--- config.mk ---
export PLATFORM = ihp-sg13g2
export DESIGN_NAME = instruction_loader_flat
export DESIGN_NICKNAME = d
export VERILOG_FILES = /design/src/rtl/instruction_loader_if.sv /design/src/rtl/instruction_loader.sv /design/src/flat_wrapper.sv
export SDC_FILE = /design/constraint.sdc
export NUM_CORES = 1
export LEC_CHECK = 0
export ABC_AREA = 1
export BUFFER_PORTS_ARGS = -buffer_cell sg13g2_buf_2
export CAP_MARGIN = 20
export CORE_ASPECT_RATIO = 1.25
export CORE_UTILIZATION = 60
export CTS_CLUSTER_SIZE = 6
export DETAILED_ROUTE_END_ITERATION = 6
export PLACE_DENSITY = 0.84
export SLEW_MARGIN = 40
export SYNTH_ARGS = -nofsm -noshare
export SYNTH_HDL_FRONTEND = slang
export SYNTH_SLANG_ARGS = --single-unit
--- constraint.sdc ---
create_clock -name i_clock -period 2.04 [get_ports i_clock]
set_input_delay 0.204 -clock i_clock [delete_from_list [all_inputs] [get_ports i_clock]]
set_output_delay 0.204 -clock i_clock [all_outputs]
set_load 0.01 [all_outputs]
--- src/rtl/instruction_loader_if.sv ---
// Purpose: the loader's control, UART-byte and memory-write signals bundled as one port.
// Ports: i_start, i_rx_data and i_rx_done flow into the loader.
//        o_write_addr, o_write_data and o_write_enable go to the instruction memory.
//        o_busy, o_done and o_error report status to the debug unit.
// Modports: slave is the loader side; master is the debug/UART/memory environment.
interface instruction_loader_if #(
  parameter int NB_DATA      = 8,
  parameter int MEMORY_WIDTH = 32,
  parameter int NB_ADDR      = 6
);
  logic                    i_start;
  logic [NB_DATA-1:0]      i_rx_data;
  logic                    i_rx_done;
  logic [NB_ADDR-1:0]      o_write_addr;
  logic [MEMORY_WIDTH-1:0] o_write_data;
  logic                    o_write_enable;
  logic                    o_busy;
  logic                    o_done;
  logic                    o_error;

  modport slave (
    input  i_start, i_rx_data, i_rx_done,
    output o_write_addr, o_write_data, o_write_enable, o_busy, o_done, o_error
  );

  modport master (
    output i_start, i_rx_data, i_rx_done,
    input  o_write_addr, o_write_data, o_write_enable, o_busy, o_done, o_error
  );
endinterface

--- src/rtl/instruction_loader.sv ---
// Purpose: assembles UART bytes MSB-first into 32-bit words and writes them to
//   instruction memory from address 0 until the HALT word is written or memory fills.
// Latency: the write strobe is high in the cycle after the 4th byte of a word is sampled.
// Backpressure: none; one byte per cycle is accepted, including a byte that arrives in
//   the write cycle (it becomes byte 1 of the next word).
// Ports: i_clock, i_reset (synchronous, active high), bus (instruction_loader_if.slave).
// Optional feature: LOADER_TIMEOUT_EN adds an inter-byte timeout that aborts to ERROR.
module instruction_loader #(
  parameter int                      NB_DATA          = 8,
  parameter int                      MEMORY_WIDTH     = 32,
  parameter int                      MEMORY_DEPTH     = 64,
  parameter int                      NB_ADDR          = 6,
  parameter logic [MEMORY_WIDTH-1:0] HALT_INSTRUCTION = 32'hFFFF_FFFF,
  parameter int                      TIMEOUT_CYCLES   = 2000000
) (
  input logic                  i_clock,
  input logic                  i_reset,
  instruction_loader_if.slave  bus
);

  // Elaboration-time sanity checks on the parameter set.
  if (MEMORY_WIDTH != 4 * NB_DATA) begin : g_bad_width
    $error("MEMORY_WIDTH must equal 4*NB_DATA");
  end
  if ((2 ** NB_ADDR) < MEMORY_DEPTH) begin : g_bad_addr
    $error("NB_ADDR too narrow for MEMORY_DEPTH");
  end
  if (TIMEOUT_CYCLES < 2) begin : g_bad_timeout
    $error("TIMEOUT_CYCLES must be at least 2");
  end

  typedef enum logic [2:0] {
    S_IDLE,
    S_RECEIVE,
    S_WRITE,
    S_DONE,
    S_ERROR
  } state_t;

  state_t                  state_q, state_d;
  logic [MEMORY_WIDTH-1:0] word_q, word_d;
  logic [1:0]              byte_cnt_q, byte_cnt_d;
  logic [NB_ADDR-1:0]      addr_q, addr_d;

`ifdef LOADER_TIMEOUT_EN
  localparam int TMO_W = $clog2(TIMEOUT_CYCLES + 1);
  logic [TMO_W-1:0] tmo_q, tmo_d;
`endif

  always_ff @(posedge i_clock) begin
    if (i_reset) begin
      state_q    <= S_IDLE;
      word_q     <= '0;
      byte_cnt_q <= '0;
      addr_q     <= '0;
`ifdef LOADER_TIMEOUT_EN
      tmo_q      <= '0;
`endif
    end else begin
      state_q    <= state_d;
      word_q     <= word_d;
      byte_cnt_q <= byte_cnt_d;
      addr_q     <= addr_d;
`ifdef LOADER_TIMEOUT_EN
      tmo_q      <= tmo_d;
`endif
    end
  end

  always_comb begin
    state_d    = state_q;
    word_d     = word_q;
    byte_cnt_d = byte_cnt_q;
    addr_d     = addr_q;
`ifdef LOADER_TIMEOUT_EN
    tmo_d      = tmo_q;
`endif
    case (state_q)
      S_IDLE, S_DONE, S_ERROR: begin
        // Bytes are ignored here; only a start pulse begins a fresh load.
        if (bus.i_start) begin
          state_d    = S_RECEIVE;
          word_d     = '0;
          byte_cnt_d = '0;
          addr_d     = '0;
`ifdef LOADER_TIMEOUT_EN
          tmo_d      = '0;
`endif
        end
      end
      S_RECEIVE: begin
        if (bus.i_rx_done) begin
          word_d     = {word_q[MEMORY_WIDTH-NB_DATA-1:0], bus.i_rx_data};
          byte_cnt_d = byte_cnt_q + 2'd1;
          if (byte_cnt_q == 2'd3) begin
            state_d = S_WRITE;
          end
`ifdef LOADER_TIMEOUT_EN
          tmo_d = '0;
        end else if (tmo_q == TMO_W'(TIMEOUT_CYCLES - 1)) begin
          // Partial word is abandoned without a write.
          state_d = S_ERROR;
        end else begin
          tmo_d = tmo_q + 1'b1;
`endif
        end
      end
      S_WRITE: begin
        byte_cnt_d = '0;
        word_d     = '0;
        if (word_q == HALT_INSTRUCTION) begin
          state_d = S_DONE;
        end else if (addr_q == NB_ADDR'(MEMORY_DEPTH - 1)) begin
          state_d = S_ERROR;
        end else begin
          state_d = S_RECEIVE;
          addr_d  = addr_q + 1'b1;
`ifdef LOADER_TIMEOUT_EN
          tmo_d   = '0;
`endif
          // A byte landing in the write cycle starts the next word.
          if (bus.i_rx_done) begin
            word_d     = {{(MEMORY_WIDTH-NB_DATA){1'b0}}, bus.i_rx_data};
            byte_cnt_d = 2'd1;
          end
        end
      end
      default: state_d = S_IDLE;
    endcase
  end

  // Outputs are decoded from registered state; address/data are gated to zero outside WRITE.
  assign bus.o_write_enable = (state_q == S_WRITE);
  assign bus.o_write_addr   = (state_q == S_WRITE) ? addr_q : '0;
  assign bus.o_write_data   = (state_q == S_WRITE) ? word_q : '0;
  assign bus.o_busy         = (state_q == S_RECEIVE) || (state_q == S_WRITE);
  assign bus.o_done         = (state_q == S_DONE);
  assign bus.o_error        = (state_q == S_ERROR);

endmodule

--- src/flat_wrapper.sv ---
// flat-port wrapper written by rule: the top's interface ports become plain ports
module instruction_loader_flat 
#(
  parameter int                      NB_DATA          = 8,
  parameter int                      MEMORY_WIDTH     = 32,
  parameter int                      MEMORY_DEPTH     = 64,
  parameter int                      NB_ADDR          = 6,
  parameter logic [MEMORY_WIDTH-1:0] HALT_INSTRUCTION = 32'hFFFF_FFFF,
  parameter int                      TIMEOUT_CYCLES   = 2000000
)
  (i_clock, i_reset, bus_i_start, bus_i_rx_data, bus_i_rx_done, bus_o_write_addr, bus_o_write_data, bus_o_write_enable, bus_o_busy, bus_o_done, bus_o_error);
  instruction_loader_if #(.NB_DATA(NB_DATA), .MEMORY_WIDTH(MEMORY_WIDTH), .NB_ADDR(NB_ADDR)) bus_i ();
  input logic i_clock;
  input logic i_reset;
  input wire logic [$bits(bus_i.i_start)-1:0] bus_i_start;
  input wire logic [$bits(bus_i.i_rx_data)-1:0] bus_i_rx_data;
  input wire logic [$bits(bus_i.i_rx_done)-1:0] bus_i_rx_done;
  output wire logic [$bits(bus_i.o_write_addr)-1:0] bus_o_write_addr;
  output wire logic [$bits(bus_i.o_write_data)-1:0] bus_o_write_data;
  output wire logic [$bits(bus_i.o_write_enable)-1:0] bus_o_write_enable;
  output wire logic [$bits(bus_i.o_busy)-1:0] bus_o_busy;
  output wire logic [$bits(bus_i.o_done)-1:0] bus_o_done;
  output wire logic [$bits(bus_i.o_error)-1:0] bus_o_error;
  assign bus_i.i_start = bus_i_start;
  assign bus_i.i_rx_data = bus_i_rx_data;
  assign bus_i.i_rx_done = bus_i_rx_done;
  assign bus_o_write_addr = bus_i.o_write_addr;
  assign bus_o_write_data = bus_i.o_write_data;
  assign bus_o_write_enable = bus_i.o_write_enable;
  assign bus_o_busy = bus_i.o_busy;
  assign bus_o_done = bus_i.o_done;
  assign bus_o_error = bus_i.o_error;
  instruction_loader #(.NB_DATA(NB_DATA), .MEMORY_WIDTH(MEMORY_WIDTH), .MEMORY_DEPTH(MEMORY_DEPTH), .NB_ADDR(NB_ADDR), .HALT_INSTRUCTION(HALT_INSTRUCTION), .TIMEOUT_CYCLES(TIMEOUT_CYCLES)) u_core (.i_clock(i_clock), .i_reset(i_reset), .bus(bus_i));
endmodule
# == Word-level counts from Yosys, hierarchy flattened ==
# Index checks and enable logic that the tools add are counted.
# op_classes
n_addsub,2
n_eq_ne,12
mux,24
n_reduce_logical,8
# ops
op,n
$mux W32,5
$pmux W32 S3,1
$eq A32 B32 Y1 const B,1
$mux W6,4
$mux W3,5
$pmux W6 S2,1
$pmux W3 S3,1
$mux W2,4
$mux W8,1
$ne A2 B2 Y1 const B,4
$add A6 B1 Y6 const B,1
$eq A3 B2 Y1 const B,2
$eq A6 B6 Y1 const B,1
$pmux W2 S3,1
$reduce_and A3 Y1,2
$reduce_and A4 Y1,1
$eq A3 B1 Y1 const B,1
$eq A3 B3 Y1 const B,1
$logic_not A3 Y1,1
$reduce_bool A3 Y1,1
$reduce_or A3 Y1,1
$add A2 B1 Y2 const B,1
$eq A2 B2 Y1 const B,1
$ne A2 B1 Y1 const B,1
3 further kinds,3
# word_totals
regBits,43
output_inout_bits,42
wordCells,50

# == Depth between registers and ports, before layout ==
# Gate-level depths: netlist of run 1.
# logic_depth
depth_word,4
mapped_depth,12
depth_no_buf,11

# == Least setup slack after synthesis of run 1 ==
# OpenSTA, ideal clock, no wires.
# synth_timing
path_type,register to output
start,register u_core.state_q[2]
end,output port bus_o_write_data[21]
arrival_ns,0.888
setup_slack_ns,0.948
path_stages_with_launch,8
n_path_buf,2
path_cell_list,dfrbpq_1 -> inv_4 -> nand2_2 -> nor2_2 -> inv_4 -> buf_1 -> buf_1 -> nor2b_1
# synth_between
elab_chain_cells,2
# synth_lines
item,line,source
"start, declared",instruction_loader.sv:40,"state_t state_q, state_d;"
"start signal, assigned",instruction_loader.sv:60,state_q <= state_d;
$eq A3 B2 Y1,--,
named net bus_o_write_enable,flat_wrapper.sv:20,output wire logic [$bits(bus_i.o_write_enable)-1:0] bus_o_write_enable;
$mux W32,instruction_loader.sv:135,assign bus.o_write_data = (state_q == S_WRITE) ? word_q : '0;
"end, declared",flat_wrapper.sv:19,output wire logic [$bits(bus_i.o_write_data)-1:0] bus_o_write_data;
# The timed path passes the listed nets, and every way through them passes these cells.

# == Worst setup path after layout of run 1 ==
# layout_timing
start,register u_core.state_q[1]
end,register u_core.word_q[0]
# layout_between
elab_chain_cells,4
# layout_lines
item,line,source
"$eq A3 B2 Y1, or another cell as far along",instruction_loader.sv:78,case (state_q)
$reduce_or A3 Y1,instruction_loader.sv:78,
$ne A2 B2 Y1 (no line) or $reduce_bool A3 Y1 (tied branches),--,
$reduce_and A3 Y1 (no line),--,
"end signal, assigned",instruction_loader.sv:61,word_q <= word_d;
"end, declared",instruction_loader.sv:41,"logic [MEMORY_WIDTH-1:0] word_q, word_d;"
# Several ways; a longest one is shown, not always the timed one.
# A chain may end at the register's enable or synchronous reset.

==> summary.txt, run 1 <==
Placement
  • RePlAce Congestion: 0.482
  • I/O Buffers: 53
  • Post-detailed-placement cell area: ~5300 sq um
  • Half-perimeter wire length after detailed placement: 7.22 mm

Cells and area
  • Design Area, Final: approximately 5500 sq um
  • Number of diodes: 0
  • Fraction of final layout cells sized beyond drive strength 1: 16.9%
  • Final #Nets: roughly 460
  • Synth-to-Final Area Change: 20.4%
  • Filler Cell Count: 352

Synthesis
  • Register bit total from synthesis: 43
  • Synth warnings: 1
  • Commonest cells in the synthesized netlist: nand2_1, nor2_1, dfrbpq_1, a21oi_1, nor2b_1
  • Most repeated cell in the gate-level netlist after synthesis: nand2_1
  • Most instantiated flip-flop cell in the synthesis netlist: dfrbpq_1
  • Sequential area share after synthesis: between 40 and 50%
  • Average cell area after synthesis: approximately 14 sq um
  • Cells taking the most area after synthesis: dfrbpq_1, nand2_1, a21oi_1, nor2_1, nor2b_1
  • Distinct cells, synth: 21
  • Gate Count Post-Synth: 334
  • Fraction of post-synthesis cell area in the top cell type by area: 46.3%
  • Biggest area consumer among synthesized cells: dfrbpq_1
  • Netlist Area Pre-Place: 4550 sq um

STA
  • Post-route fraction of the period consumed by the critical path: about three quarters
  • Max-slew violation count: 0
  • Unrepaired setup endpoints after global routing: false
  • Rel. slew slack: 86.0%
  • Slew at the pin with the worst max-slew slack: 0.350 ns
  • Crit path time final: 1.57 ns
  • Top achievable clock speed: ~0.64 GHz
  • Setup TNS Final: 0 ns
  • Number of max-fanout violations in the final report: 0
  • Setup skew after layout: 0.00773 ns
  • # setup viols final: 0
  • Hold violation count in the final report: 0

Floorplanning
  • Standard-cell rows: 25
  • Horizontal die dimension: 113 um
  • Initial cell density of the core: 62.2%
  • Tap cells: 0
  • Ports: 54
  • Core Area: 7300 sq um
  • Vertical die dimension: 132 um
  • Die area: 14900 sq um

Min path
  • Instance count along the most critical hold path: 3
  • Startpoint of the lowest-slack hold path: bus_i_rx_data[0]
  • Terminating pin of the worst hold path: u_core.word_q[0]
  • Min-delay worst type: in -> reg

Outcome
  • Result of the run: finished, final reports clean

Power
  • Leakage power: 0.136 uW
  • Pwr dens: 451 nW/um^2
  • Worst VDD drop: between 15000 and 20000 uV
  • Total power draw: 2470 uW

Worst setup path
  • Kind of critical path: reg -> reg
  • Reg2reg path depth: 10
  • CP Launch Type: flop
  • Flop-to-flop setup slack: 0.47 ns
  • Worst Setup End Kind: flop
  • Required time of the critical path: about 2.1 ns
  • Reg2reg start: u_core.state_q[1]
  • Crit-path max FO: 8
  • FF-to-FF End: u_core.word_q[0]
  • Arrival time of data at the critical path endpoint: 1.67 ns

Clock tree
  • Clock transition time at the flip-flop clock pins of the worst setup and hold paths: 0.05 ns
  • Worst-skew pair later-pin latency: 0.22 ns
  • Number of setup buffers added after CTS: 0
  • Clock Sink Count: 43
  • Post-CTS Hold Buffers: 0
  • Clock Tree Buf Depth: 2
  • H-tree depth reported by CTS: 3
  • # resized after CTS: 0
  • CTS tree: built
  • Num CTS Buffers: 9
  • Clock tree root driver cell: buf_4

GRT
  • Total global routing overflow: 0
  • Initial antenna violation count: 0
  • Via count of the first global-routing pass: roughly 2300
  • Wire length of the first global-routing pass: 14.3 mm
  • Overall fraction of global-route tracks in use: 8.55%
  • Maximum number of pins on one net before global-route repair: 9

Detailed routing
  • Violation count after the first detailed-routing iteration: 132
  • Aggregate routed wire length: 8.98 mm
  • Mean routed wirelength per cell: about 20 um
  • First-pass iteration count of the detailed router: 5
  • Number of antenna-violating nets in the routed design: 0
  • Total number of vias: 2452
  • Vias per cell: 5.45
  • DRC: 0

Run
  • Max Cap Violations: 0
-- layer usage --
metal	track usage [%]	wire length, um
Metal5	0	8
Metal4	0	523
Metal3	11.5	3360
Metal2	24.1	5080
-- cells by family (layout without fill, tap and decap cells) --
family | count (synthesis) | after routing | synth area share [%]
AO/OA/AOI/OAI | 56 | 56 | 11.2
buffers and inverters | 35 | 109 | 6.83
flip-flops | 43 | 43 | 46.3
other | 1 | 43 | 0.160
AND/OR/NAND/NOR | 199 | 199 | 35.5
-- critical path, cell delays in order, from the launching register on --
cell and delay, ns:
dfrbpq_1 0.22, inv_1 0.06, nand2_1 0.08, o21ai_1 0.08, nand2b_1 0.08, nand2_1 0.07
nor2b_1 0.29, buf_1 0.20, buf_1 0.19, o21ai_1 0.11, a21oi_1 0.08
-- sequential cells by signal, summed over array words and instances, names as in the netlist --
register           count
u_core.word_q         32
u_core.addr_q          6
u_core.state_q         3
u_core.byte_cnt_q      2
-- cell type report --
type / count / area [sq um] / area share, %
sequential: 43 / 2110 / 38.5
clock inverter: 5 / 27.2 / 0.498
timing repair buffer: 77 / 655 / 12.0
multi-input combinational: 255 / 2120 / 38.8
clock buffer: 9 / 131 / 2.39
inverter: 18 / 118 / 2.16
tie: 43 / 312 / 5.70
-- power breakdown --
part	switching (uW)	internal [uW]
combinational	494	231
sequential	79.4	1300
clock	195	170
total	768	1700
-- placed cells by master (no fill, tap or decap), drive strengths merged --
cell	Yosys	routed
nor4	1	1
a21oi	39	39
nor2	49	49
dfrbpq	43	43
o21ai	17	17
nor3	4	4
tiehi	1	43
nor2b	35	35
inv	18	23
nand3	30	30
buf	17	86
nand2	78	78
nand2b	2	2
-- how the worst max path moves through the flow --
stage	startpoint	to	slack [ns]	cells past startpoint
final	u_core.state_q[1]	u_core.word_q[0]	0.47	10
after global routing	u_core.state_q[1]	u_core.word_q[27]	0.24	10
after CTS	u_core.state_q[1]	u_core.word_q[0]	0.46	10
after detailed placement	u_core.state_q[1]	u_core.word_q[0]	0.50	10
after global placement	u_core.state_q[0]	u_core.word_q[25]	0.61	10
after floorplan	u_core.state_q[2]	bus_o_write_data[21]	0.95	7
-- metrics by stage --
| step | cells | setup WS (ns) | util [%] | hold WS, ns |
|---|---|---|---|---|
| 2_1_floorplan | 376 | 0.948 | - | 0.267 |
| 3_3_place_gp | 436 | 0.607 | 72.7 | 0.283 |
| 3_5_place_dp | 436 | 0.496 | 72.7 | 0.284 |
| 4_1_cts | 450 | 0.456 | 74.9 | 0.135 |
| 5_1_grt | 450 | 0.239 | 74.9 | 0.122 |
| 6_report | 450 | 0.472 | 74.9 | 0.150 |
No activity file was read; power rests on OpenSTA's default activity.
==> run 2, diff against run 1 <==
--- a/config.mk
+++ b/config.mk
@@ -9,10 +9,10 @@
 export BUFFER_PORTS_ARGS = -buffer_cell sg13g2_buf_2
 export CAP_MARGIN = 20
 export CORE_ASPECT_RATIO = 1.25
-export CORE_UTILIZATION = 60
+export CORE_UTILIZATION = 50
 export CTS_CLUSTER_SIZE = 6
 export DETAILED_ROUTE_END_ITERATION = 6
-export PLACE_DENSITY = 0.84
+export PLACE_DENSITY = 0.74
 export SLEW_MARGIN = 40
 export SYNTH_ARGS = -nofsm -noshare
 export SYNTH_HDL_FRONTEND = slang
==> constraint.sdc (replaced) <==
create_clock -name i_clock -period 1.4 [get_ports i_clock]
set_input_delay 0.14 -clock i_clock [delete_from_list [all_inputs] [get_ports i_clock]]
set_output_delay 0.14 -clock i_clock [all_outputs]
set_load 0.01 [all_outputs]
==> run 2 against run 1 <==
Effect of this change:
- non-clock buffer count is 6 higher
- register-to-register slack worse by 0.36 ns
- die area is 14% higher
- critical path type is now reg -> out
- critical endpoint is now bus_o_write_data[22]
- highest routed layer is now Metal4
==> summary.txt, run 2 (same netlist as run 1, synthesis figures left out) <==
Cells and area
  • Number of diodes: 0 (unchanged)
  • Fraction of final layout cells sized beyond drive strength 1: 20.0% (+3.1 points)
  • Registers with the highest flip-flop counts: u_core.word_q: 32 flops, u_core.addr_q: 6 flops, u_core.state_q: 3 flops
  • Final #Nets: 465 (+1.3%)
  • Synth-to-Final Area Change: 22.5%
  • Share of the core filled with cells in the final layout: 64.2% (-11 points)
  • Most common cell after layout, fill and taps aside: nand2_1
  • Flip-flop count of the largest register, all copies and words added: 32 (unchanged)
  • Reg with most FFs: u_core.word_q
  • Commonest non-fill, non-tap cells in the layout: nand2_1, buf_2, nor2_1

GRT
  • Overall fraction of global-route tracks in use: 7.75% (-0.80 points)
  • Initial antenna violation count: 0 (unchanged)
  • Total global routing overflow: 0 (unchanged)
  • Wire length of the first global-routing pass: 14.8 mm (+3.6%)
  • Via count of the first global-routing pass: 2413 (+3.2%)
  • Maximum number of pins on one net before global-route repair: 9 (unchanged)

Power
  • Clock group share of total power: 14.4% (-0.4 points)
  • Part of the total power dissipated in combinational logic: 31.3% (+1.9 points)
  • Leakage power: 0.208 uW (+52%)
  • Relative contribution of sequential cells to total power: 54.2% (-1.6 points)
  • Pwr dens: 664 nW/um^2 (+47%)
  • Power Internal: 2550 uW (+51%)
  • Share of total power consumed by net switching: 30.9% (-0.26 points)
  • Worst VDD drop: 14400 uV (-18%)
  • P_sw: 1140 uW (+49%)

Worst setup path
  • Required time of the critical path: 1.26 ns (-0.88 ns)
  • Most prevalent standard cell on the critical path: buf_2
  • Library cell contributing the largest single delay on the critical path: dfrbpq_2
  • Crit-path max FO: 8 (unchanged)
  • Category of cells accounting for the largest share of critical-path delay: buffers and inverters
  • CP cell instances: inv_4 > nand2_2 > nor2_2 > inv_4 > buf_2 > buf_2 > nor2b_1 > buf_2
  • CP Buf/Inv Count: 5 (+2)
  • Worst Setup End Kind: output port
  • CP Launch Type: flop
  • Stage delay of the slowest cell on the critical path: 0.21 ns (-0.08 ns)
  • Kind of critical path: reg -> out
  • Arrival time of data at the critical path endpoint: 1.16 ns (-0.51 ns)

Floorplanning
  • Ports: 54 (unchanged)
  • Initial cell density of the core: 52.4% (-9.8 points)
  • Core Area: 8670 sq um (+19%)
  • Standard-cell rows: 27 (+8.0%)
  • Horizontal die dimension: 120 um (+6.6%)
  • Tap cells: 0 (unchanged)
  • Die area: 17000 sq um (+14%)
  • Vertical die dimension: 142 um (+7.0%)

Clock tree
  • H-tree depth reported by CTS: 3 (unchanged)
  • Clock tree root driver cell: buf_4
  • Num CTS Buffers: 9 (unchanged)
  • CTS tree: built
  • Clock Sink Count: 43 (unchanged)
  • Clock transition time at the flip-flop clock pins of the worst setup and hold paths: 0.05 ns (about the same)
  • Post-CTS Hold Buffers: 0 (unchanged)
  • Worst-skew pair later-pin latency: 0.24 ns (+0.02 ns)
  • Clock Tree Buf Depth: 2 (unchanged)

STA
  • Hold violation count in the final report: 0 (unchanged)
  • Crit path time final: 1.30 ns
  • Setup TNS Final: 0 ns (unchanged)
  • Post-route fraction of the period consumed by the critical path: 92.7%
  • Worst Hold Margin: 0.0716 ns (-0.0780 ns)
  • Rel. slew slack: 92.6% (+6.6 points)
  • Slew at the pin with the worst max-slew slack: 0.185 ns (-0.165 ns)
  • Setup skew after layout: 0.00397 ns (-0.00376 ns)
  • Max-slew violation count: 0 (unchanged)
  • Number of max-fanout violations in the final report: 0 (unchanged)
  • Top achievable clock speed: 0.771 GHz
  • # setup viols final: 0 (unchanged)

Detailed routing
  • Mean routed wirelength per cell: 20.1 um (+0.86%)
  • Total number of vias: 2434 (-0.73%)
  • Number of antenna-violating nets in the routed design: 0 (unchanged)
  • Aggregate routed wire length: 9.18 mm (+2.2%)
  • Violation count after the first detailed-routing iteration: 147 (+11%)
  • DRC: 0 (unchanged)
  • Vias per cell: 5.34 (-2.0%)
  • First-pass iteration count of the detailed router: 4 (-1)

Min path
  • Min-delay worst type: in -> reg

Placement
  • RePlAce Congestion: 0.472 (-2.1%)
  • Half-perimeter wire length after detailed placement: 7.27 mm (+0.73%)
  • I/O Buffers: 53 (unchanged)

Run
  • Max Cap Violations: 0 (unchanged)

Outcome
  • Result of the run: finished, final reports clean
-- run 2: changes by cell type in the layout (fill, tap and decap cells not counted) --
cell	previous run	this run
buf_1	24	19
buf_2	53	62
buf_4	9	10
buf_8	0	1
dfrbpq_1	43	42
dfrbpq_2	0	1
nand2_1	74	71
nand2_2	4	7
-- run 2: worst paths after layout --
| check | from | endpoint | slack, ns | depth (start not counted) |
|---|---|---|---|---|
| max | u_core.state_q[2] | bus_o_write_data[22] | 0.10 | 8 |
| min | bus_i_rx_data[1] | u_core.word_q[1] | 0.07 | 3 |
| max reg2reg | u_core.state_q[0] | u_core.word_q[3] | 0.11 | 10 |
| min reg2reg | u_core.byte_cnt_q[1] | u_core.byte_cnt_q[1] | 0.30 | 2 |
-- run 2: repair_timing --
| item | in CTS | in global routing |
|---|---|---|
| gates resized for setup | 2 | 10 |
| endpoints found under the setup margin | 24 | 40 |
| pin swaps | 0 | 2 |
| setup buffers | 0 | 1 |
-- run 2: final cells by class --
type	count	area [sq um]
flip-flops and latches	43	2110
multi-input cells	255	2130
repair buffers	83	738
tie cells	43	312
clock inverters	5	27.2
inverters	18	118
fillers	498	3100
clock buffers	9	131
-- run 2: worst register-to-register path, stage by stage (launching register included) --
cell      delay, ns
dfrbpq_1       0.22
inv_2          0.06
nand2_1        0.08
o21ai_1        0.07
nand2b_1       0.08
nand2_1        0.07
nor2b_1        0.10
buf_8          0.11
buf_1          0.16
buf_2          0.15
a21oi_1        0.08
-- run 2: power by group through the flow --
stage / clock (uW) / combinational, uW / sequential (uW)
6_report: 534 / 1160 / 2000
5_1_grt: 603 / 1310 / 2020
4_1_cts: 550 / 1140 / 2000
3_5_place_dp: 0 / 1120 / 2020
3_3_place_gp: 0 / 1100 / 2020
2_1_floorplan: 0 / 862 / 1980
-- run 2: per-layer routing --
| metal | wire length [um] | part of all wire (%) | up-vias | GRT usage [%] |
|---|---|---|---|---|
| Metal1 | - | - | 1309 | - |
| Metal2 | 5240 | 57 | 1064 | 21.8 |
| Metal3 | 3630 | 40 | 61 | 10.4 |
| Metal4 | 300 | 3.3 | 0 | 0.193 |
| Metal5 | 0 | 0 | - | 0 |
-- run 2: metrics by stage --
stage,cell area (sq um),setup WS (ns),std cells,power (uW)
final,5570,0.103,456,3700
after floorplan,4850,0.312,376,2850
after detailed placement,5370,0.0865,441,3150
after global placement,5370,0.118,441,3120
after global routing,5570,-0.00221,456,3930
after CTS,5540,0.0249,455,3690
